The PDK used here is IHP SG13G2 with a modified .lib file: the timing, capacitance and power values were changed, while the .lef, .gds and wire RC files are unchanged. All results below are for the modified .lib, and differ from what the original PDK gives.

==> src/rtl/ucount_disp_drv_if.sv <==
// Bus between the 4-bit universal counter side and its display/event consumer.
// Master: counter side (drives count and clear). Slave: ucount_disp_drv.
interface ucount_disp_drv_if #(
    parameter int unsigned WRAP_W = 8
);
    logic [3:0]        binary;
    logic              clr;
    logic [6:0]        seg;
    logic [1:0]        an;
    logic              wrap_up;
    logic              wrap_dn;
    logic              jump;
    logic [WRAP_W-1:0] wrap_cnt;

    modport master (
        output binary, clr,
        input  seg, an, wrap_up, wrap_dn, jump, wrap_cnt
    );

    modport slave (
        input  binary, clr,
        output seg, an, wrap_up, wrap_dn, jump, wrap_cnt
    );
endinterface

==> src/rtl/ucount_disp_drv.sv <==
// Counter consumer: BCD 2-digit multiplexed 7-segment driver plus wrap/jump event flags.
// Optional: define LEAD_ZERO_BLANK_EN to darken the tens digit when it is zero.
module ucount_disp_drv #(
    parameter int unsigned REFRESH_DIV = 4,
    parameter int unsigned WRAP_W      = 8
) (
    input logic               clk,
    input logic               reset,
    ucount_disp_drv_if.slave  bus
);
    localparam logic [15:0] DivLast = 16'(REFRESH_DIV - 1);

    logic [3:0]        bin_q, bin_d;
    logic              val_q, val_d;
    logic              sel_q, sel_d;
    logic [15:0]       div_q, div_d;
    logic              wrap_up_q, wrap_up_d;
    logic              wrap_dn_q, wrap_dn_d;
    logic              jump_q, jump_d;
    logic [WRAP_W-1:0] wrap_cnt_q, wrap_cnt_d;
    logic [6:0]        seg_q, seg_d;
    logic [1:0]        an_q, an_d;

    logic [3:0] delta;
    logic       tens;
    logic [3:0] ones;

    function automatic logic [6:0] seg_of(input logic [3:0] d);
        logic [6:0] s;
        case (d)
            4'd0:    s = 7'h3F;
            4'd1:    s = 7'h06;
            4'd2:    s = 7'h5B;
            4'd3:    s = 7'h4F;
            4'd4:    s = 7'h66;
            4'd5:    s = 7'h6D;
            4'd6:    s = 7'h7D;
            4'd7:    s = 7'h07;
            4'd8:    s = 7'h7F;
            4'd9:    s = 7'h6F;
            default: s = 7'h00;
        endcase
        return s;
    endfunction

    always_comb begin
        bin_d = bus.binary;
        val_d = 1'b1;

        // Modulo-16 step size; +1 and -1 (0xF) are ordinary counting, anything else is a load.
        delta     = bus.binary - bin_q;
        wrap_up_d = val_q && (bin_q == 4'hF) && (bus.binary == 4'h0);
        wrap_dn_d = val_q && (bin_q == 4'h0) && (bus.binary == 4'hF);
        jump_d    = val_q && (delta != 4'h0) && (delta != 4'h1) && (delta != 4'hF);

        wrap_cnt_d = wrap_cnt_q;
        if (bus.clr) begin
            wrap_cnt_d = '0;
        end else if (wrap_up_q && (wrap_cnt_q != '1)) begin
            wrap_cnt_d = wrap_cnt_q + WRAP_W'(1);
        end

        // Refresh timing starts with the first valid sample so every slot is full length.
        div_d = div_q;
        sel_d = sel_q;
        if (val_q) begin
            if (div_q == DivLast) begin
                div_d = '0;
                sel_d = ~sel_q;
            end else begin
                div_d = div_q + 16'd1;
            end
        end

        tens = (bin_q >= 4'd10);
        ones = tens ? (bin_q - 4'd10) : bin_q;

        // seg_q/an_q act as the digit registers: new count visible 2 cycles after it arrives.
        seg_d = '0;
        an_d  = '0;
        if (val_q) begin
            if (!sel_q) begin
                an_d  = 2'b01;
                seg_d = seg_of(ones);
            end else begin
`ifdef LEAD_ZERO_BLANK_EN
                if (tens) begin
                    an_d  = 2'b10;
                    seg_d = seg_of(4'd1);
                end
`else
                an_d  = 2'b10;
                seg_d = seg_of({3'b000, tens});
`endif
            end
        end
    end

    always_ff @(posedge clk) begin
        if (reset) begin
            bin_q      <= '0;
            val_q      <= 1'b0;
            sel_q      <= 1'b0;
            div_q      <= '0;
            wrap_up_q  <= 1'b0;
            wrap_dn_q  <= 1'b0;
            jump_q     <= 1'b0;
            wrap_cnt_q <= '0;
            seg_q      <= '0;
            an_q       <= '0;
        end else begin
            bin_q      <= bin_d;
            val_q      <= val_d;
            sel_q      <= sel_d;
            div_q      <= div_d;
            wrap_up_q  <= wrap_up_d;
            wrap_dn_q  <= wrap_dn_d;
            jump_q     <= jump_d;
            wrap_cnt_q <= wrap_cnt_d;
            seg_q      <= seg_d;
            an_q       <= an_d;
        end
    end

    assign bus.seg      = seg_q;
    assign bus.an       = an_q;
    assign bus.wrap_up  = wrap_up_q;
    assign bus.wrap_dn  = wrap_dn_q;
    assign bus.jump     = jump_q;
    assign bus.wrap_cnt = wrap_cnt_q;
endmodule
==> src/flat_wrapper.sv <==
// flat-port wrapper written by rule: the top's interface ports become plain ports
module ucount_disp_drv_flat 
#(
    parameter int unsigned REFRESH_DIV = 4,
    parameter int unsigned WRAP_W      = 8
)
  (clk, reset, bus_binary, bus_clr, bus_seg, bus_an, bus_wrap_up, bus_wrap_dn, bus_jump, bus_wrap_cnt);
  ucount_disp_drv_if #(.WRAP_W(WRAP_W)) bus_i ();
  input logic clk;
  input logic reset;
  input wire logic [$bits(bus_i.binary)-1:0] bus_binary;
  input wire logic [$bits(bus_i.clr)-1:0] bus_clr;
  output wire logic [$bits(bus_i.seg)-1:0] bus_seg;
  output wire logic [$bits(bus_i.an)-1:0] bus_an;
  output wire logic [$bits(bus_i.wrap_up)-1:0] bus_wrap_up;
  output wire logic [$bits(bus_i.wrap_dn)-1:0] bus_wrap_dn;
  output wire logic [$bits(bus_i.jump)-1:0] bus_jump;
  output wire logic [$bits(bus_i.wrap_cnt)-1:0] bus_wrap_cnt;
  assign bus_i.binary = bus_binary;
  assign bus_i.clr = bus_clr;
  assign bus_seg = bus_i.seg;
  assign bus_an = bus_i.an;
  assign bus_wrap_up = bus_i.wrap_up;
  assign bus_wrap_dn = bus_i.wrap_dn;
  assign bus_jump = bus_i.jump;
  assign bus_wrap_cnt = bus_i.wrap_cnt;
  ucount_disp_drv #(.REFRESH_DIV(REFRESH_DIV), .WRAP_W(WRAP_W)) u_core (.clk(clk), .reset(reset), .bus(bus_i));
endmodule
==> config.mk <==
export PLATFORM = ihp-sg13g2
export DESIGN_NAME = ucount_disp_drv_flat
export DESIGN_NICKNAME = d
export VERILOG_FILES = /design/src/rtl/ucount_disp_drv_if.sv /design/src/rtl/ucount_disp_drv.sv /design/src/flat_wrapper.sv
export SDC_FILE = /design/constraint.sdc
export NUM_CORES = 1
export LEC_CHECK = 0
export BUFFER_PORTS_ARGS = -buffer_cell sg13g2_buf_4
export CORE_MARGIN = 22
export CORE_UTILIZATION = 52
export DETAILED_ROUTE_END_ITERATION = 7
export GPL_TIMING_DRIVEN = 0
export LIB_FILES = /design/modified/sg13g2_stdcell_typ_1p20V_25C.lib
export PLACE_DENSITY = 0.74
export SLEW_MARGIN = 20
export SYNTH_ARGS = -nofsm -noshare
export SYNTH_HDL_FRONTEND = slang
export SYNTH_SLANG_ARGS = --single-unit
==> constraint.sdc <==
create_clock -name clk -period 1 [get_ports clk]
set_input_delay 0.1 -clock clk [delete_from_list [all_inputs] [get_ports clk]]
set_output_delay 0.1 -clock clk [all_outputs]
set_load 0.02 [all_outputs]
==> ihp-sg13g2_excerpts/config.mk <==
# Excerpt of ihp-sg13g2/config.mk
# A value set with ?= is a default, which the design's own settings replace.
export DONT_USE_CELLS += \
sg13g2_lgcp_1 \
sg13g2_sighold \
sg13g2_slgcp_1 \
sg13g2_dfrbp_2
export IO_PLACER_V ?= Metal2
export IO_PLACER_H ?= Metal3
export MIN_ROUTING_LAYER    ?= Metal2
export MAX_ROUTING_LAYER    ?= Metal5
==> ihp-sg13g2_excerpts/tech.lef <==
# Excerpt of ihp-sg13g2/lef/sg13g2_tech.lef
LAYER Metal2
  TYPE ROUTING ;
  DIRECTION VERTICAL ;
  PITCH 0.48 ;
  WIDTH 0.20 ;
END Metal2
LAYER Metal3
  TYPE ROUTING ;
  DIRECTION HORIZONTAL ;
  PITCH 0.42 ;
  WIDTH 0.20 ;
END Metal3
LAYER Metal4
  TYPE ROUTING ;
  DIRECTION VERTICAL ;
  PITCH 0.48 ;
  WIDTH 0.20 ;
END Metal4
LAYER Metal5
  TYPE ROUTING ;
  DIRECTION HORIZONTAL ;
  PITCH 0.42 ;
  WIDTH 0.20 ;
END Metal5
# Excerpt of ihp-sg13g2/lef/sg13g2_stdcell.lef
SITE CoreSite
  CLASS CORE ;
  SIZE 0.48 BY 3.78 ;
END CoreSite
==> ihp-sg13g2_excerpts/setRC.tcl <==
# Excerpt of ihp-sg13g2/setRC.tcl
# kohm/um and pF/um, for estimates until the routed wires are extracted.
set_layer_rc -layer Metal2 -resistance 2.53519E-03 -capacitance 1.69121E-04
set_layer_rc -layer Metal3 -resistance 1.54329E-03 -capacitance 1.82832E-04
set_layer_rc -layer Metal4 -resistance 6.31424E-04 -capacitance 1.66454E-04
set_layer_rc -layer Metal5 -resistance 6.84051E-04 -capacitance 8.57431E-05
set_wire_rc -signal -resistance 2.07259E-03 -capacitance 1.73072E-04
set_wire_rc -clock -resistance 2.48603E-03 -capacitance 1.44812E-04
==> ihp-sg13g2_excerpts/modified/cells.lib <==
/* Modified .lib (not the original IHP SG13G2 values) */
/* Excerpt of the modified library that the flow read. Cells: for some kinds of gate, the type with
   the most instances after synthesis (run 1). Some cells of the worst setup path after synthesis
   (run 1) are included. Delay tables are given for some arcs of that path, cut to the rows and
   columns near its slews and loads. Of an arc's conditions, only those that set its delay on the
   path are kept. Further tables are examples, with their first few index points only. Other cells,
   attributes and tables are omitted. */
/* /design/modified/sg13g2_stdcell_typ_1p20V_25C.lib (modified) */
library (sg13g2_stdcell_typ_1p20V_25C) {
  delay_model : table_lookup;
  capacitive_load_unit (1,pf);
  leakage_power_unit : "1pW";
  time_unit : "1ns";
  voltage_unit : "1V";
  input_threshold_pct_fall : 50;
  input_threshold_pct_rise : 50;
  nom_voltage : 1.2;
  output_threshold_pct_fall : 50;
  output_threshold_pct_rise : 50;
  slew_lower_threshold_pct_fall : 20;
  slew_lower_threshold_pct_rise : 20;
  slew_upper_threshold_pct_fall : 80;
  slew_upper_threshold_pct_rise : 80;
  power_lut_template (POWER_7x7ds1) {
    variable_1 : input_transition_time;
    variable_2 : total_output_net_capacitance;
  }
  lu_table_template (TIMING_DELAY_7x7ds1) {
    variable_1 : input_net_transition;
    variable_2 : total_output_net_capacitance;
  }
  power_lut_template (passive_POWER_7x1ds1) {
    variable_1 : input_transition_time;
  }
  cell (sg13g2_a21oi_1) {
    area : 9.072;
    cell_leakage_power : 103.029;
    pin (Y) {
      direction : "output";
      function : "!((A1*A2)+B1)";
      timing () {
        related_pin : "A1";
        timing_sense : negative_unate;
        timing_type : combinational;
        cell_rise (TIMING_DELAY_7x7ds1) {
          index_1 ("0.0186, 0.0966, 0.174");
          index_2 ("0.001, 0.0234");
          values ( \
            "0.0473793, 0.18049", \
            "0.0733743, 0.213274", \
            "0.087604, 0.240837" \
          );
        }
      }
    }
    pin (A1) {
      direction : "input";
      capacitance : 0.00220016;
      rise_capacitance : 0.00217972;
      fall_capacitance : 0.0022206;
    }
    pin (A2) {
      direction : "input";
      capacitance : 0.00222613;
      rise_capacitance : 0.00225995;
      fall_capacitance : 0.00219231;
    }
    pin (B1) {
      direction : "input";
      capacitance : 0.00210115;
      rise_capacitance : 0.00215262;
      fall_capacitance : 0.00204969;
    }
  }
  cell (sg13g2_and2_1) {
    area : 9.072;
    cell_leakage_power : 111.464;
    pin (X) {
      direction : "output";
      function : "(A*B)";
      timing () {
        related_pin : "A";
        timing_sense : positive_unate;
        timing_type : combinational;
        cell_rise (TIMING_DELAY_7x7ds1) {
          index_1 ("0.0186, 0.0966, 0.174");
          index_2 ("0.001, 0.0234, 0.039");
          values ( \
            "0.052375, 0.106715, 0.14124", \
            "0.0778049, 0.132914, 0.167379", \
            "0.0944927, 0.150254, 0.184898" \
          );
        }
      }
    }
    pin (A) {
      direction : "input";
      capacitance : 0.00241543;
      rise_capacitance : 0.00241715;
      fall_capacitance : 0.0024137;
    }
    pin (B) {
      direction : "input";
      capacitance : 0.00240931;
      rise_capacitance : 0.00246002;
      fall_capacitance : 0.0023586;
    }
  }
  cell (sg13g2_buf_1) {
    area : 7.2576;
    cell_leakage_power : 56.2617;
    pin (X) {
      direction : "output";
      function : "A";
      timing () {
        related_pin : "A";
        timing_sense : positive_unate;
        timing_type : combinational;
        cell_rise (TIMING_DELAY_7x7ds1) {
          index_1 ("0.0186, 0.0966, 0.174");
          index_2 ("0.001, 0.0234, 0.039");
          values ( \
            "0.053677, 0.12454, 0.171602", \
            "0.0896122, 0.161166, 0.208305", \
            "0.112091, 0.184441, 0.23149" \
          );
        }
      }
    }
    pin (A) {
      direction : "input";
      capacitance : 0.00185598;
      rise_capacitance : 0.00188004;
      fall_capacitance : 0.00183192;
    }
  }
  cell (sg13g2_dfrbpq_1) {
    area : 48.9888;
    cell_leakage_power : 234.837;
    pin (Q) {
      direction : "output";
      function : "IQ";
      timing () {
        related_pin : "CLK";
        timing_sense : non_unate;
        timing_type : rising_edge;
        cell_rise (TIMING_DELAY_7x7ds1) {
          index_1 ("0.0186, 0.0966");
          index_2 ("0.001, 0.0234");
          values ( \
            "0.146933, 0.208263", \
            "0.18225, 0.24412" \
          );
        }
      }
    }
    pin (CLK) {
      direction : "input";
      capacitance : 0.00221574;
      rise_capacitance : 0.00237548;
      fall_capacitance : 0.00202938;
      internal_power () {
        rise_power (passive_POWER_7x1ds1) {
          index_1 ("0.0186, 0.0966");
          values ( \
            "0.00695948, 0.00671611" \
          );
        }
      }
    }
    pin (D) {
      direction : "input";
      capacitance : 0.0011357;
      rise_capacitance : 0.00112762;
      fall_capacitance : 0.00114378;
    }
    pin (RESET_B) {
      direction : "input";
      capacitance : 0.00406933;
      rise_capacitance : 0.00407727;
      fall_capacitance : 0.0040627;
    }
    ff (IQ,IQN) {
      clear : "RESET_B'";
      clocked_on : "CLK";
      next_state : "D";
    }
  }
  cell (sg13g2_inv_1) {
    area : 5.4432;
    cell_leakage_power : 49.7725;
    pin (Y) {
      direction : "output";
      function : "!(A)";
      timing () {
        related_pin : "A";
        timing_sense : negative_unate;
        timing_type : combinational;
        cell_rise (TIMING_DELAY_7x7ds1) {
          index_1 ("0.0186, 0.0966, 0.174");
          index_2 ("0.001, 0.0234, 0.039");
          values ( \
            "0.0152179, 0.0628237, 0.0948214", \
            "0.0294767, 0.0942605, 0.127533", \
            "0.0365999, 0.119162, 0.156315" \
          );
        }
      }
    }
    pin (A) {
      direction : "input";
      capacitance : 0.00243733;
      rise_capacitance : 0.00248132;
      fall_capacitance : 0.00239335;
    }
  }
  cell (sg13g2_mux2_1) {
    area : 18.144;
    cell_leakage_power : 137.95;
    pin (X) {
      direction : "output";
      function : "(!S*A0)+(S*A1)";
      timing () {
        related_pin : "A0";
        timing_sense : positive_unate;
        timing_type : combinational;
        cell_rise (TIMING_DELAY_7x7ds1) {
          index_1 ("0.0186, 0.0966");
          index_2 ("0.001, 0.0234, 0.039");
          values ( \
            "0.0793178, 0.150218, 0.194784", \
            "0.114972, 0.186207, 0.23087" \
          );
        }
      }
    }
    pin (A0) {
      direction : "input";
      capacitance : 0.00233566;
      rise_capacitance : 0.00237133;
      fall_capacitance : 0.00229999;
    }
    pin (A1) {
      direction : "input";
      capacitance : 0.00242307;
      rise_capacitance : 0.0024586;
      fall_capacitance : 0.00238755;
    }
    pin (S) {
      direction : "input";
      capacitance : 0.00424226;
      rise_capacitance : 0.00428114;
      fall_capacitance : 0.00420339;
    }
  }
  cell (sg13g2_nand2_1) {
    area : 7.2576;
    cell_leakage_power : 73.121;
    pin (Y) {
      direction : "output";
      function : "!(A*B)";
    }
    pin (A) {
      direction : "input";
      capacitance : 0.00230874;
      rise_capacitance : 0.00234211;
      fall_capacitance : 0.00227538;
    }
    pin (B) {
      direction : "input";
      capacitance : 0.0023825;
      rise_capacitance : 0.00247682;
      fall_capacitance : 0.00228816;
    }
  }
  cell (sg13g2_nand4_1) {
    area : 10.8864;
    pin (Y) {
      direction : "output";
      function : "!(A*B*C*D)";
      timing () {
        related_pin : "D";
        timing_sense : negative_unate;
        timing_type : combinational;
        cell_fall (TIMING_DELAY_7x7ds1) {
          index_1 ("0.0186, 0.0966, 0.174, 0.3294");
          index_2 ("0.001, 0.0234, 0.039");
          values ( \
            "0.0730015, 0.229583, 0.337426", \
            "0.0957387, 0.255187, 0.363348", \
            "0.11132, 0.275824, 0.384458", \
            "0.134191, 0.311533, 0.422899" \
          );
        }
      }
    }
    pin (A) {
      direction : "input";
      capacitance : 0.00229682;
      rise_capacitance : 0.00232198;
      fall_capacitance : 0.00227166;
    }
    pin (B) {
      direction : "input";
      capacitance : 0.00240827;
      rise_capacitance : 0.00248558;
      fall_capacitance : 0.00233095;
    }
    pin (C) {
      direction : "input";
      capacitance : 0.00242326;
      rise_capacitance : 0.00251074;
      fall_capacitance : 0.00233578;
    }
    pin (D) {
      direction : "input";
      capacitance : 0.00239947;
      rise_capacitance : 0.00249702;
      fall_capacitance : 0.00230194;
    }
  }
  cell (sg13g2_nor2_1) {
    area : 7.2576;
    cell_leakage_power : 64.6803;
    pin (Y) {
      direction : "output";
      function : "!(A+B)";
      internal_power () {
        related_pin : "B";
        rise_power (POWER_7x7ds1) {
          index_1 ("0.0186, 0.0966, 0.174");
          index_2 ("0.001, 0.0234");
          values ( \
            "0.00118087, 0.00140174", \
            "0.00113677, 0.00126783", \
            "0.00121823, 0.00125614" \
          );
        }
      }
    }
    pin (A) {
      direction : "input";
      capacitance : 0.00258458;
      rise_capacitance : 0.00256035;
      fall_capacitance : 0.0026088;
    }
    pin (B) {
      direction : "input";
      capacitance : 0.0024812;
      rise_capacitance : 0.00254385;
      fall_capacitance : 0.00241854;
    }
  }
  cell (sg13g2_nor2_2) {
    area : 10.8864;
    pin (Y) {
      direction : "output";
      function : "!(A+B)";
      timing () {
        related_pin : "B";
        timing_sense : negative_unate;
        timing_type : combinational;
        cell_rise (TIMING_DELAY_7x7ds1) {
          index_1 ("0.0186, 0.0966, 0.174");
          index_2 ("0.001, 0.0234");
          values ( \
            "0.0323033, 0.10329", \
            "0.0536483, 0.138572", \
            "0.0646318, 0.168078" \
          );
        }
      }
    }
    pin (A) {
      direction : "input";
      capacitance : 0.00493282;
      rise_capacitance : 0.00489396;
      fall_capacitance : 0.00497168;
    }
    pin (B) {
      direction : "input";
      capacitance : 0.00476367;
      rise_capacitance : 0.00488845;
      fall_capacitance : 0.00463888;
    }
  }
  cell (sg13g2_o21ai_1) {
    area : 9.072;
    cell_leakage_power : 101.312;
    pin (Y) {
      direction : "output";
      function : "!((A1+A2)*B1)";
      timing () {
        related_pin : "A1";
        timing_sense : negative_unate;
        timing_type : combinational;
        cell_rise (TIMING_DELAY_7x7ds1) {
          index_1 ("0.0186, 0.0966, 0.174");
          index_2 ("0.001, 0.0234, 0.039");
          values ( \
            "0.046789, 0.156539, 0.231689", \
            "0.0667438, 0.179222, 0.25457", \
            "0.0797188, 0.198635, 0.274259" \
          );
        }
      }
    }
    pin (A1) {
      direction : "input";
      capacitance : 0.00337155;
      rise_capacitance : 0.00346418;
      fall_capacitance : 0.00327892;
    }
    pin (A2) {
      direction : "input";
      capacitance : 0.0033406;
      rise_capacitance : 0.00352754;
      fall_capacitance : 0.00315366;
    }
    pin (B1) {
      direction : "input";
      capacitance : 0.00320963;
      rise_capacitance : 0.00329962;
      fall_capacitance : 0.00311964;
    }
  }
  cell (sg13g2_or2_1) {
    area : 9.072;
    cell_leakage_power : 88.4691;
    pin (X) {
      direction : "output";
      function : "(A+B)";
      timing () {
        related_pin : "A";
        timing_sense : positive_unate;
        timing_type : combinational;
        cell_rise (TIMING_DELAY_7x7ds1) {
          index_1 ("0.0186, 0.0966, 0.174");
          index_2 ("0.001, 0.0234");
          values ( \
            "0.0400204, 0.0868621", \
            "0.0664066, 0.11362", \
            "0.0834229, 0.131253" \
          );
        }
      }
    }
    pin (A) {
      direction : "input";
      capacitance : 0.00172812;
      rise_capacitance : 0.00172151;
      fall_capacitance : 0.00173473;
    }
    pin (B) {
      direction : "input";
      capacitance : 0.00160798;
      rise_capacitance : 0.00164427;
      fall_capacitance : 0.00157169;
    }
  }
  cell (sg13g2_tiehi) {
    area : 7.2576;
    cell_leakage_power : 29.6137;
    pin (L_HI) {
      direction : "output";
      function : "1";
    }
  }
  cell (sg13g2_xor2_1) {
    area : 14.5152;
    cell_leakage_power : 155.246;
    pin (X) {
      direction : "output";
      function : "(A^B)";
      timing () {
        related_pin : "B";
        timing_sense : positive_unate;
        timing_type : combinational;
        when : "!A";
        cell_fall (TIMING_DELAY_7x7ds1) {
          index_1 ("0.0186, 0.0966");
          index_2 ("0.001, 0.0234, 0.039");
          values ( \
            "0.0688198, 0.120595, 0.150507", \
            "0.0953513, 0.148354, 0.178522" \
          );
        }
      }
      internal_power () {
        related_pin : "B";
        rise_power (POWER_7x7ds1) {
          index_1 ("0.0186, 0.0966, 0.174");
          index_2 ("0.001, 0.0234");
          values ( \
            "0.00593724, 0.0055874", \
            "0.00535498, 0.0053086", \
            "0.00522494, 0.00524263" \
          );
        }
      }
    }
    pin (A) {
      direction : "input";
      capacitance : 0.00603253;
      rise_capacitance : 0.00610433;
      fall_capacitance : 0.00596072;
    }
    pin (B) {
      direction : "input";
      capacitance : 0.00539239;
      rise_capacitance : 0.00547761;
      fall_capacitance : 0.00530717;
    }
  }
}
# results with the modified .lib
[Word level (Yosys, flattened, before mapping)]
Memories as Yosys holds them, arrays and structs flattened.
Index checks and enable logic that the tools add are counted.
Cells by class
  reductions and logical operators: 14
  divide/modulo/power cells: 0
  shifts and indexed selects: 0
  $lt $le $gt $ge: 1
  add/subtract/negate cells: 4
  equality and inequality tests: 6
  multiplexer cells: 6
  multipliers: 0
  bitwise operators: 3
Operators by type and width (number)
  $add 16x1->16 const B: 1
  $eq 16x2->1 const B: 1
  $mux 16: 1
  $pmux 7 s2: 1
  $add 8x1->8 const B: 1
  $eq 4x4->1 const B: 2
  $logic_and 1x1->1: 8
  $logic_not 4->1: 2
  $ne 8x8->1 const B: 1
  $mux 7: 1
  $ge 4x4->1 const B: 1
  $mux 4: 1
  $ne 4x1->1 const B: 1
  $ne 4x4->1 const B: 1
  $reduce_bool 4->1: 1
  $reduce_or 2->1: 2
  $sub 4x4->4: 1
  $sub 4x4->4 const B: 1
  $not 1->1: 3
  $mux 2: 1
  $reduce_and 2->1: 1
  $mux 1: 1
Word-level totals
  register bits: 42
  bits in read-only memories: 112
  latch bits: 0
  bits in writable memories: 0
  memories kept: 1
Memory list
  (no name shown): words 16, bits a word 7, rd ports 1, clocked after Yosys merged registers in 0, wr ports 0, line ucount_disp_drv.sv:30  | case (d)

[Longest topological paths before layout]
Gate-level depths: netlist (run 1).
  depth after elaboration: 5
  depth in mapped cells: 6
  mapped depth without buffers: 5

[Worst setup path after synthesis (run 1)]
No wires, ideal clock.
  kind: register to register
  start point: reg u_core.div_q[2]
  end point: reg u_core.div_q[11]
  arrival time: 0.851 ns
  data required time: 0.887 ns
  setup slack: 0.036 ns
  stages on the path, launching flop included: 6
  period minus slack after synthesis: 0.964 ns
  library setup time: 0.113 ns
  cells stage by stage: dfrbpq_1 nand4_1 nor3_2 nand4_1 xor2_1 nor2_2
Between the ends
  longest elaborated chain between the ends: 2
  elaborated cells between the ends (all ways): 3
  classes of those cells: 1 x add/sub; 1 x eq/ne; 1 x mux
RTL lines
  start, declared: line ucount_disp_drv.sv:16  | logic [15:0] div_q, div_d;
  start signal, assigned: line ucount_disp_drv.sv:115  | div_q <= div_d;
  $add 16x1->16 or $eq 16x2->1 (tied branches): line ucount_disp_drv.sv:71, ucount_disp_drv.sv:67
  $mux 16 *: line ucount_disp_drv.sv:67  | if (div_q == DivLast) begin
Every way passes the cells marked *; elsewhere a longest branch is shown, timed or not.
A chain may end at the register's enable or synchronous reset.

[Worst setup path after layout (run 1)]
  start point: reg u_core.div_q[3]
  end point: reg u_core.div_q[11]
Same word-level chain as after synthesis.

[Use of the excerpt's cells after synthesis (run 1)]
Cells by type
  dfrbpq_1: number 42, area of all instances 2057.5 um^2
  nor2_1: number 35, area of all instances 254.0 um^2
  xor2_1: number 18, area of all instances 261.3 um^2
  a21oi_1: number 12, area of all instances 108.9 um^2
  nand2_1: number 11, area of all instances 79.8 um^2
  nand4_1: number 8, area of all instances 87.1 um^2
  buf_1: number 8, area of all instances 58.1 um^2
  o21ai_1: number 7, area of all instances 63.5 um^2
  inv_1: number 7, area of all instances 38.1 um^2
  and2_1: number 6, area of all instances 54.4 um^2
  mux2_1: number 4, area of all instances 72.6 um^2
  nor2_2: number 2, area of all instances 21.8 um^2
  or2_1: number 2, area of all instances 18.1 um^2
  tiehi: number 1, area of all instances 7.3 um^2
  types not in the excerpt (14): number 58, area of all instances 645.8 um^2
  all cells: number 221, area of all instances 3828.2 um^2

[Cell delays on the worst setup path before layout (run 1)]
No wires, ideal clock.
Start of the path
  kind: register to register
  launch clock arrival: 0.0000 ns
Arcs
  dfrbpq_1: arc CLK to Q, edges rise to rise, input slew 0.0000 ns, load capacitance 0.0156 pF, cell delay 0.1785 ns, output arrival 0.1785 ns
  nand4_1: arc D to Y, edges rise to fall, input slew 0.0689 ns, load capacitance 0.0128 pF, cell delay 0.1712 ns, output arrival 0.3497 ns
  nor3_2: arc B to Y, edges fall to rise, input slew 0.1566 ns, load capacitance 0.0225 pF, cell delay 0.2111 ns, output arrival 0.5608 ns
  nand4_1: arc D to Y, edges rise to fall, input slew 0.1913 ns, load capacitance 0.0053 pF, cell delay 0.1458 ns, output arrival 0.7066 ns
  xor2_1: arc B to X, edges fall to fall, input slew 0.0923 ns, load capacitance 0.0046 pF, cell delay 0.1025 ns, output arrival 0.8091 ns
  nor2_2: arc B to Y, edges fall to rise, input slew 0.0511 ns, load capacitance 0.0011 pF, cell delay 0.0416 ns, output arrival 0.8507 ns
End of the path
  arrival time: 0.8507 ns
  data required time: 0.8872 ns
  setup slack: 0.0364 ns

# results with the modified .lib
==> results.json, run 1 <==
{
  "outcome": "finished, final reports clean",
  "die_w_um": 130,
  "nets": 319,
  "fp.dieH_um": 130,
  "rows": 22,
  "grt_pass1_vias": 1683,
  "drt_iter0_drc": 117,
  "drv_fanout": 0,
  "timing.final.crit_share": 0.982,
  "cts.htree.levels": 3,
  "p_leak_nw": 90.1,
  "relSlewSlack": 0.929,
  "ant_nets": 0,
  "drt_pass1_iterations": 4,
  "cp.required_ns": 1.13,
  "synthCells": 221,
  "grt_max_degree": 9,
  "place.gp.congestion": 0.491,
  "cts_sinks": 42,
  "synth.area.top_cells": "dfrbpq_1, xor2_1, nor2_1",
  "finalHoldViolations": 0,
  "max_cap_viol_count": 0,
  "total_power_w": 0.00228,
  "setup_viol": 0,
  "postCtsHoldBufs": 0,
  "hpwlAfterDp_um": 4640,
  "area_growth_pct": 25.7,
  "ys.flop_type": "dfrbpq_1",
  "ys_seq_elements": 42,
  "start_util": 0.539,
  "root_buffer": "buf_4",
  "clkTransAtPathRegs_ns": 0.05,
  "overflow": 0,
  "max-vdd-ir-drop_v": 0.00383,
  "cp-startpoint": "u_core.div_q[3]",
  "port_buffers": 25,
  "stdcell_count": 316,
  "grt_usage": 0.0532,
  "regToRegStartpoint": "u_core.div_q[3]",
  "routedWlPerCell_um": 19.6,
  "min_from": "bus_binary[3]",
  "drcViolationCount": 0,
  "yosysWarningCount": 1,
  "num_vias": 1711,
  "fillers": 359,
  "routed-wl-metal4_um": 148,
  "wl_metal3_um": 2440,
  "end_kind": "flop",
  "fin_tns_setup_ns": 0,
  "yosysSeqAreaShare": 0.537,
  "startpoint_type": "flop",
  "drt_wl_total_um": 6190,
  "power_density_mw_per_mm2": 474,
  "maxSlewViolCount": 0,
  "clkLatencyLatePin_ns": 0.23,
  "period_needed_ns": 0.982,
  "drive_gt1_frac": 0.152,
  "via_per_inst": 5.41,
  "worst_clock_skew_ns": 0.00381,
  "yosys.area.top_type": "dfrbpq_1",
  "antenna_found_initial": 0,
  "worst_slew_pin_slew_ns": 0.178,
  "wl_metal2_um": 3600,
  "syn_area_mm2": 0.00383,
  "critPathKind": "flop to flop",
  "io_pins": 27,
  "clockBufferDepth": 2,
  "worst_hold_path_type": "input port to flop",
  "die_area_mm2": 0.0168,
  "cts_buffers": 9,
  "dpl.cell_count": 294,
  "well_tap_count": 0,
  "cts_tree": "done",
  "grt_pass1_wl_um": 10300,
  "path_max_fanout": 8,
  "syn_area_per_cell_um2": 17.3,
  "max_freq_mhz": 1020,
  "antenna_cells": 0,
  "cp.arrival_ns": 1.11,
  "yosysUniqueCellTypes": 28,
  "core_mm2": 0.00711,
  "rsz0062_at_grt": "yes",
  "synth_top_area_frac": 0.537
}
Yosys cell counts, types with 8 or more instances:
cell,n
nand4_1,8
nand2_1,11
nor2_1,35
xnor2_1,10
xor2_1,18
nor2b_1,8
buf_1,8
dfrbpq_1,42
nand3_1,8
a21oi_1,12
nor3_1,8
state kept, by name, summed over array words and instances (netlist names), 2 cells and up:
name / flops
u_core.div_q: 16
u_core.bus.wrap_cnt: 8
u_core.bus.seg: 7
u_core.bin_q: 4
u_core.bus.an: 2
worst max-delay path, stage by stage, from the launching register on:
cell,delay (ns)
dfrbpq_1,0.23
nand4_1,0.14
nor3_2,0.12
buf_8,0.12
nand4_1,0.11
xor2_1,0.11
nor2_2,0.05
what timing repair did:
item,CTS,global route
setup endpoints to repair,8,16
setup buffers,5,5
pin swaps,4,6
gates resized for setup,8,7
gates cloned,0,0
metal layers:
metal | GRT usage | share of wire | vias to the layer above
Metal4 | 0 | 0.024 | 0
Metal3 | 0.0759 | 0.39 | 37
Metal5 | 0 | 0 | -
Metal1 | - | - | 927
Metal2 | 0.146 | 0.58 | 747
kinds of logic after synthesis:
kind of cell,count (synthesis),synth area share
xor gates and xnor gates,28,0.106
other,1,0.00190
muxes,4,0.0190
and+or+nand+nor,104,0.242
DFF,42,0.537
buffers and inverters,17,0.0299
AOI/OAI and AO/OA,25,0.0639
power by group:
| group | total, W | internal (W) | switching, W |
|---|---|---|---|
| registers | 0.00147 | 0.00146 | 0.0000157 |
| logic | 0.000188 | 0.0000732 | 0.000115 |
| clock network | 0.000618 | 0.000276 | 0.000342 |
| total | 0.00228 | 0.00181 | 0.000473 |
final timing paths:
kind	to	cells past startpoint	slack, ns
max	u_core.div_q[11]	6	0.02
min reg2reg	u_core.bus.wrap_cnt[7]	2	0.29
min	u_core.bus.wrap_up	2	0.03
max reg2reg	u_core.div_q[11]	6	0.02
cell usage in the layout (no fill, tap or decap), drive strengths merged:
cell type	count
buf	58
nand2	11
and2	6
dfrbpq	42
nor4	3
xor2	18
o21ai	7
or2	2
xnor2	10
and3	3
nor2b	8
mux2	4
nand3b	2
a22oi	4
a21oi	12
tiehi	42
nand3	8
inv	13
nand2b	4
and4	2
or4	1
nor2	37
nor3	9
a221oi	2
nand4	8
cell type report:
type / count / area [um2] / area share
flip-flops and latches: 42 / 2060 / 0.429
multi-input cells: 161 / 1670 / 0.347
repair buffers: 41 / 499 / 0.104
tie cells: 42 / 305 / 0.0633
clock buffers: 9 / 131 / 0.0271
plain buffers: 8 / 74.4 / 0.0155
inverters: 7 / 38.1 / 0.00792
clock inverters: 6 / 32.7 / 0.00678
per-stage QoR:
stage	hold slack (ns)	util	setup WS, ns	instance area, um2
CTS	0.0224	0.672	0.000704	4780
detailed placement	0.275	0.639	-0.179	4540
finish	0.0288	0.677	0.0179	4810
floorplan	0.157	-	0.0365	4130
global placement	0.270	0.632	-0.139	4490
global route	0.0103	0.677	-0.0610	4810
No activity file was read; power rests on OpenSTA's default activity.
==> run 2: changes to the inputs <==
--- a/config.mk
+++ b/config.mk
@@ -7,11 +7,11 @@
 export LEC_CHECK = 0
 export BUFFER_PORTS_ARGS = -buffer_cell sg13g2_buf_4
 export CORE_MARGIN = 22
-export CORE_UTILIZATION = 52
+export CORE_UTILIZATION = 57
 export DETAILED_ROUTE_END_ITERATION = 7
 export GPL_TIMING_DRIVEN = 0
 export LIB_FILES = /design/modified/sg13g2_stdcell_typ_1p20V_25C.lib
-export PLACE_DENSITY = 0.74
+export PLACE_DENSITY = 0.78
 export SLEW_MARGIN = 20
 export SYNTH_ARGS = -nofsm -noshare
 export SYNTH_HDL_FRONTEND = slang
==> constraint.sdc (replaced) <==
create_clock -name clk -period 1.01 [get_ports clk]
set_input_delay 0.101 -clock clk [delete_from_list [all_inputs] [get_ports clk]]
set_output_delay 0.101 -clock clk [all_outputs]
set_load 0.02 [all_outputs]
# results with the modified .lib
==> run 2 against run 1 <==
The flow now finishes with violations (setup timing). Worst hold slack gained 0.00062 ns. Critical path depth is the same. Register-to-register slack lost 0.03 ns. Clock power shrank 4.9%. Via count grew 0.18%. Routed wire length is essentially flat. Critical path type unchanged. Largest power group unchanged.
==> results.json, run 2 (synthesis results as in run 1) <==
{
  "hpwlAfterDp_um": 4610,
  "routedWlPerCell_um": 19.3,
  "place.gp.congestion": 0.472,
  "min_from": "bus_binary[3]",
  "cp_slowest_cell": "nor3_2",
  "nets": 323,
  "antenna_found_initial": 0,
  "area_growth_pct": 26.6,
  "max_cap_viol_count": 0,
  "drt_iter0_drc": 126,
  "crit_cells": 6,
  "whs_endpoint": "u_core.bus.wrap_up",
  "p_leak_nw": 70.2,
  "worst_hold_path_type": "input port to flop",
  "worst_clock_skew_ns": 0.00318,
  "die_area_mm2": 0.0159,
  "power_density_mw_per_mm2": 462,
  "dp_slack_ns": -0.153,
  "r2r_setup_slack_ns": -0.01,
  "fp.dieH_um": 126,
  "start_util": 0.591,
  "period_needed_ns": 1.02,
  "maxSlewViolCount": 0,
  "placed_cell_area_mm2": 0.00454,
  "io_pins": 27,
  "end_kind": "flop",
  "critPathKind": "flop to flop",
  "grt_usage": 0.0572,
  "relSlewSlack": 0.920,
  "holdPathStages": 2,
  "cpPeakStageDelay_ns": 0.22,
  "num_vias": 1714,
  "antenna_cells": 0,
  "root_buffer": "buf_4",
  "cts_sinks": 42,
  "rsz0062_at_grt": "yes",
  "clkTransAtPathRegs_ns": 0.04,
  "final_cell_mix": "tiehi, dfrbpq_1, nor2_1, buf_4, buf_1",
  "path_cells": "nand4_1 > nor3_2 > buf_2 > buf_1 > xnor2_1 > nor2_1",
  "cts_tree": "done",
  "cp.arrival_ns": 1.15,
  "path_max_fanout": 6,
  "drive_gt1_frac": 0.178,
  "critical_path_buf_inv_count": 2,
  "drcViolationCount": 0,
  "max-vdd-ir-drop_v": 0.00395,
  "core_mm2": 0.00648,
  "finalHoldViolations": 0,
  "worst_slew_pin_slew_ns": 0.201,
  "port_buffers": 25,
  "grt_pass1_vias": 1745,
  "timing.final.crit_share": 1.01,
  "final.setup.worst_slack_ns": -0.0130,
  "via_per_inst": 5.36,
  "crit_family": "simple AND/OR/NAND/NOR gates",
  "clockBufferDepth": 2,
  "drv_fanout": 0,
  "cts_buffers": 9,
  "ant_nets": 0,
  "startpoint_type": "flop",
  "grt_pass1_wl_um": 10200,
  "finalInstanceArea_mm2": 0.00485,
  "regToRegStartpoint": "u_core.div_q[4]",
  "overflow": 0,
  "reg2reg_depth": 6,
  "r2r-end": "u_core.div_q[8]",
  "cts.htree.levels": 3,
  "drt_pass1_iterations": 4,
  "mostFrequentLayoutCell": "tiehi",
  "largest_register_ffs": 16,
  "clkLatencyLatePin_ns": 0.23,
  "violations": "setup timing",
  "rows": 21,
  "setup_viol": 3,
  "die_w_um": 126,
  "grt_max_degree": 9,
  "drt_wl_total_um": 6180,
  "regMostFlops": "u_core.div_q",
  "well_tap_count": 0,
  "cp.required_ns": 1.14,
  "outcome": "finished with violations",
  "postCtsHoldBufs": 0,
  "max_freq_mhz": 977
}
[run 2: changes by cell type in the layout (fill, tap and decap cells not counted), sizes merged]
cell and delta:
buf +4
[run 2: power by group]
| group | internal (W) | switching (W) | total [W] |
|---|---|---|---|
| registers | 0.00145 | 0.0000101 | 0.00146 |
| logic | 0.0000768 | 0.000122 | 0.000199 |
| clock network | 0.000273 | 0.000315 | 0.000588 |
[run 2: stage by stage]
stage	utilization	total power (W)	instances	setup TNS (ns)	hold WS, ns
2_1_floorplan	-	0.00158	262	0	0.158
3_3_place_gp	0.693	0.00164	287	-0.517	0.269
3_5_place_dp	0.701	0.00165	294	-0.772	0.271
4_1_cts	0.742	0.00226	319	0	0.0209
5_1_grt	0.748	0.00236	320	-0.624	0.00683
6_report	0.748	0.00224	320	-0.0346	0.0294
[run 2: worst register-to-register path, stage delays in order, from the launching register on]
cell	delay, ns
dfrbpq_1	0.21
nand4_1	0.14
nor3_2	0.22
buf_2	0.15
buf_1	0.09
xnor2_1	0.07
nor2_1	0.04
[run 2: per-layer routing]
| metal | part of all wire | wire, um | track usage | vias to the layer above |
|---|---|---|---|---|
| Metal3 | 0.39 | 2390 | 0.0806 | 45 |
| Metal5 | 0 | 0 | 0 | - |
| Metal1 | - | - | - | 934 |
| Metal4 | 0.030 | 183 | 0 | 0 |
| Metal2 | 0.58 | 3610 | 0.158 | 735 |
[run 2: worst max-delay path by stage]
stage / startpoint / slack (ns) / endpoint
after floorplan: u_core.div_q[2] / 0.05 / u_core.div_q[11]
after global placement: u_core.div_q[2] / -0.13 / u_core.div_q[15]
after detailed placement: u_core.div_q[2] / -0.15 / u_core.div_q[15]
after CTS: u_core.div_q[1] / 0.004 / u_core.div_q[10]
after global routing: u_core.div_q[4] / -0.10 / u_core.div_q[10]
final: u_core.div_q[4] / -0.01 / u_core.div_q[8]
[run 2: area by class of cell]
class	count	area, um2
plain buffers	9	67.1
clock buffers	9	131
clock inverters	6	32.7
fillers	297	1630
inverters	7	38.1
multi-input cells	161	1680
flip-flops and latches	42	2070
tie cells	42	305
repair buffers	44	530
[run 2: timing repair]
| action | CTS | global route |
|---|---|---|
| setup endpoints to repair | 8 | 16 |
| pin swaps | 3 | 7 |
| setup buffers | 10 | 2 |
| gates resized for setup | 7 | 11 |
==> run 3: changes to the inputs <==
--- a/config.mk
+++ b/config.mk
@@ -7,11 +7,11 @@
 export LEC_CHECK = 0
 export BUFFER_PORTS_ARGS = -buffer_cell sg13g2_buf_4
 export CORE_MARGIN = 22
-export CORE_UTILIZATION = 57
+export CORE_UTILIZATION = 55
 export DETAILED_ROUTE_END_ITERATION = 7
 export GPL_TIMING_DRIVEN = 0
 export LIB_FILES = /design/modified/sg13g2_stdcell_typ_1p20V_25C.lib
-export PLACE_DENSITY = 0.78
+export PLACE_DENSITY = 0.75
 export SLEW_MARGIN = 20
 export SYNTH_ARGS = -nofsm -noshare
 export SYNTH_HDL_FRONTEND = slang
# results with the modified .lib
==> run 3 against run 2 <==
The run still ends with setup timing unresolved. Total power hardly changed. Cell count grew 0.94%. Critical path depth is the same. Combinational power barely moved. Non-clock buffer count grew 3. Fmax fell by 1.9%. Clock power barely moved. Sequential cell count unchanged. First-iteration DRC count rose by 2.4%. Largest cell class unchanged. Worst hold slack worse by 0.00090 ns. Register-to-register slack got worse by 0.02 ns. Global-route usage fell by 0.13 points.
==> results.json, run 3 (synthesis results as in run 1) <==
{
  "period_needed_ns": 1.04,
  "cts.htree.levels": 3,
  "port_buffers": 25,
  "drt_pass1_iterations": 4,
  "routedWlPerCell_um": 19.0,
  "rows": 21,
  "holdPathStages": 2,
  "finalHoldViolations": 0,
  "antenna_cells": 0,
  "timing.final.crit_share": 1.03,
  "grt_pass1_vias": 1696,
  "worst_clock_skew_ns": 0.00250,
  "die_w_um": 127,
  "core_mm2": 0.00659,
  "hpwlAfterDp_um": 4540,
  "fin_tns_setup_ns": -0.0786,
  "root_buffer": "buf_4",
  "cp_slowest_cell": "dfrbpq_1",
  "clkTransAtPathRegs_ns": 0.04,
  "dp_slack_ns": -0.198,
  "ant_nets": 0,
  "stdcell_count": 323,
  "area_growth_pct": 27.5,
  "postCtsHoldBufs": 0,
  "cp.required_ns": 1.13,
  "worst_slew_pin_slew_ns": 0.179,
  "drcViolationCount": 0,
  "path_max_fanout": 5,
  "drt_iter0_drc": 129,
  "holdWs_ns": 0.0285,
  "grt_usage": 0.0559,
  "final.setup.worst_slack_ns": -0.0328,
  "nets": 326,
  "critPathKind": "flop to flop",
  "die_area_mm2": 0.0162,
  "cts_tree": "done",
  "startpoint_type": "flop",
  "drv_fanout": 0,
  "regMostFlops": "u_core.div_q",
  "num_vias": 1749,
  "max_cap_viol_count": 0,
  "total_power_w": 0.00224,
  "max_freq_mhz": 959,
  "critPathMostFrequentCell": "nand4_1",
  "antenna_found_initial": 0,
  "power_density_mw_per_mm2": 460,
  "violations": "setup timing",
  "grt_pass1_wl_um": 10200,
  "setup_viol": 4,
  "place.gp.congestion": 0.474,
  "cp.arrival_ns": 1.16,
  "well_tap_count": 0,
  "crit_family": "simple AND/OR/NAND/NOR gates",
  "cts_buffers": 9,
  "cts_sinks": 42,
  "max-vdd-ir-drop_v": 0.00274,
  "grt_max_degree": 9,
  "rsz0062_at_grt": "yes",
  "dpl.cell_count": 294,
  "maxSlewViolCount": 0,
  "final_cell_mix": "tiehi, dfrbpq_1, nor2_1, buf_4, buf_1",
  "outcome": "finished with violations",
  "cpPeakStageDelay_ns": 0.23,
  "p_leak_nw": 72.8,
  "overflow": 0,
  "fp.dieH_um": 127,
  "reg2reg_depth": 6,
  "mostFrequentLayoutCell": "tiehi",
  "path_cells": "nand4_1 > nor3_2 > buf_1 > nand4_1 > xor2_1 > nor2_2",
  "largest_register_ffs": 16,
  "clockBufferDepth": 2,
  "start_util": 0.581,
  "drive_gt1_frac": 0.173,
  "via_per_inst": 5.41,
  "worst_hold_path_type": "input port to flop",
  "relSlewSlack": 0.928,
  "drt_wl_total_um": 6150,
  "crit_cells": 6,
  "critical_path_buf_inv_count": 1,
  "clkLatencyLatePin_ns": 0.23,
  "io_pins": 27,
  "end_kind": "flop"
}
run 3: worst paths after layout:
check	slack, ns	startpoint	end
max	-0.03	u_core.div_q[3]	u_core.div_q[15]
min	0.03	bus_binary[3]	u_core.bus.wrap_up
max reg2reg	-0.03	u_core.div_q[3]	u_core.div_q[15]
min reg2reg	0.29	u_core.bus.wrap_cnt[7]	u_core.bus.wrap_cnt[7]
run 3: power breakdown:
group          total (W)  internal, W  switching [W]
combinational   0.000196    0.0000762       0.000120
sequential       0.00146      0.00144      0.0000121
clock           0.000591     0.000273       0.000317
run 3: area by class of cell:
| type | count | area [um2] |
|---|---|---|
| fillers | 306 | 1710 |
| clock inverters | 6 | 32.7 |
| inverters | 7 | 39.9 |
| multi-input cells | 161 | 1680 |
| clock buffers | 9 | 131 |
| plain buffers | 8 | 59.9 |
| flip-flops and latches | 42 | 2060 |
| repair buffers | 48 | 570 |
| tie cells | 42 | 305 |
run 3: timing repair:
action / in CTS / in global routing
gates cloned: 0 / 0
setup endpoints to repair: 9 / 17
setup buffers: 9 / 7
pin swaps: 5 / 10
gates resized for setup: 7 / 13
run 3: stage by stage:
stage	utilization	area (um2)
after global placement	0.681	4490
final	0.741	4880
after global routing	0.741	4880
after floorplan	-	4130
after detailed placement	0.689	4540
after CTS	0.727	4790
run 3: routing by layer:
metal	GRT usage	vias to the layer above	wire (um)	share of wire
Metal5	0	-	0	0
Metal3	0.0799	69	2490	0.40
Metal2	0.153	744	3360	0.55
Metal1	-	936	-	-
Metal4	0.000588	0	303	0.049
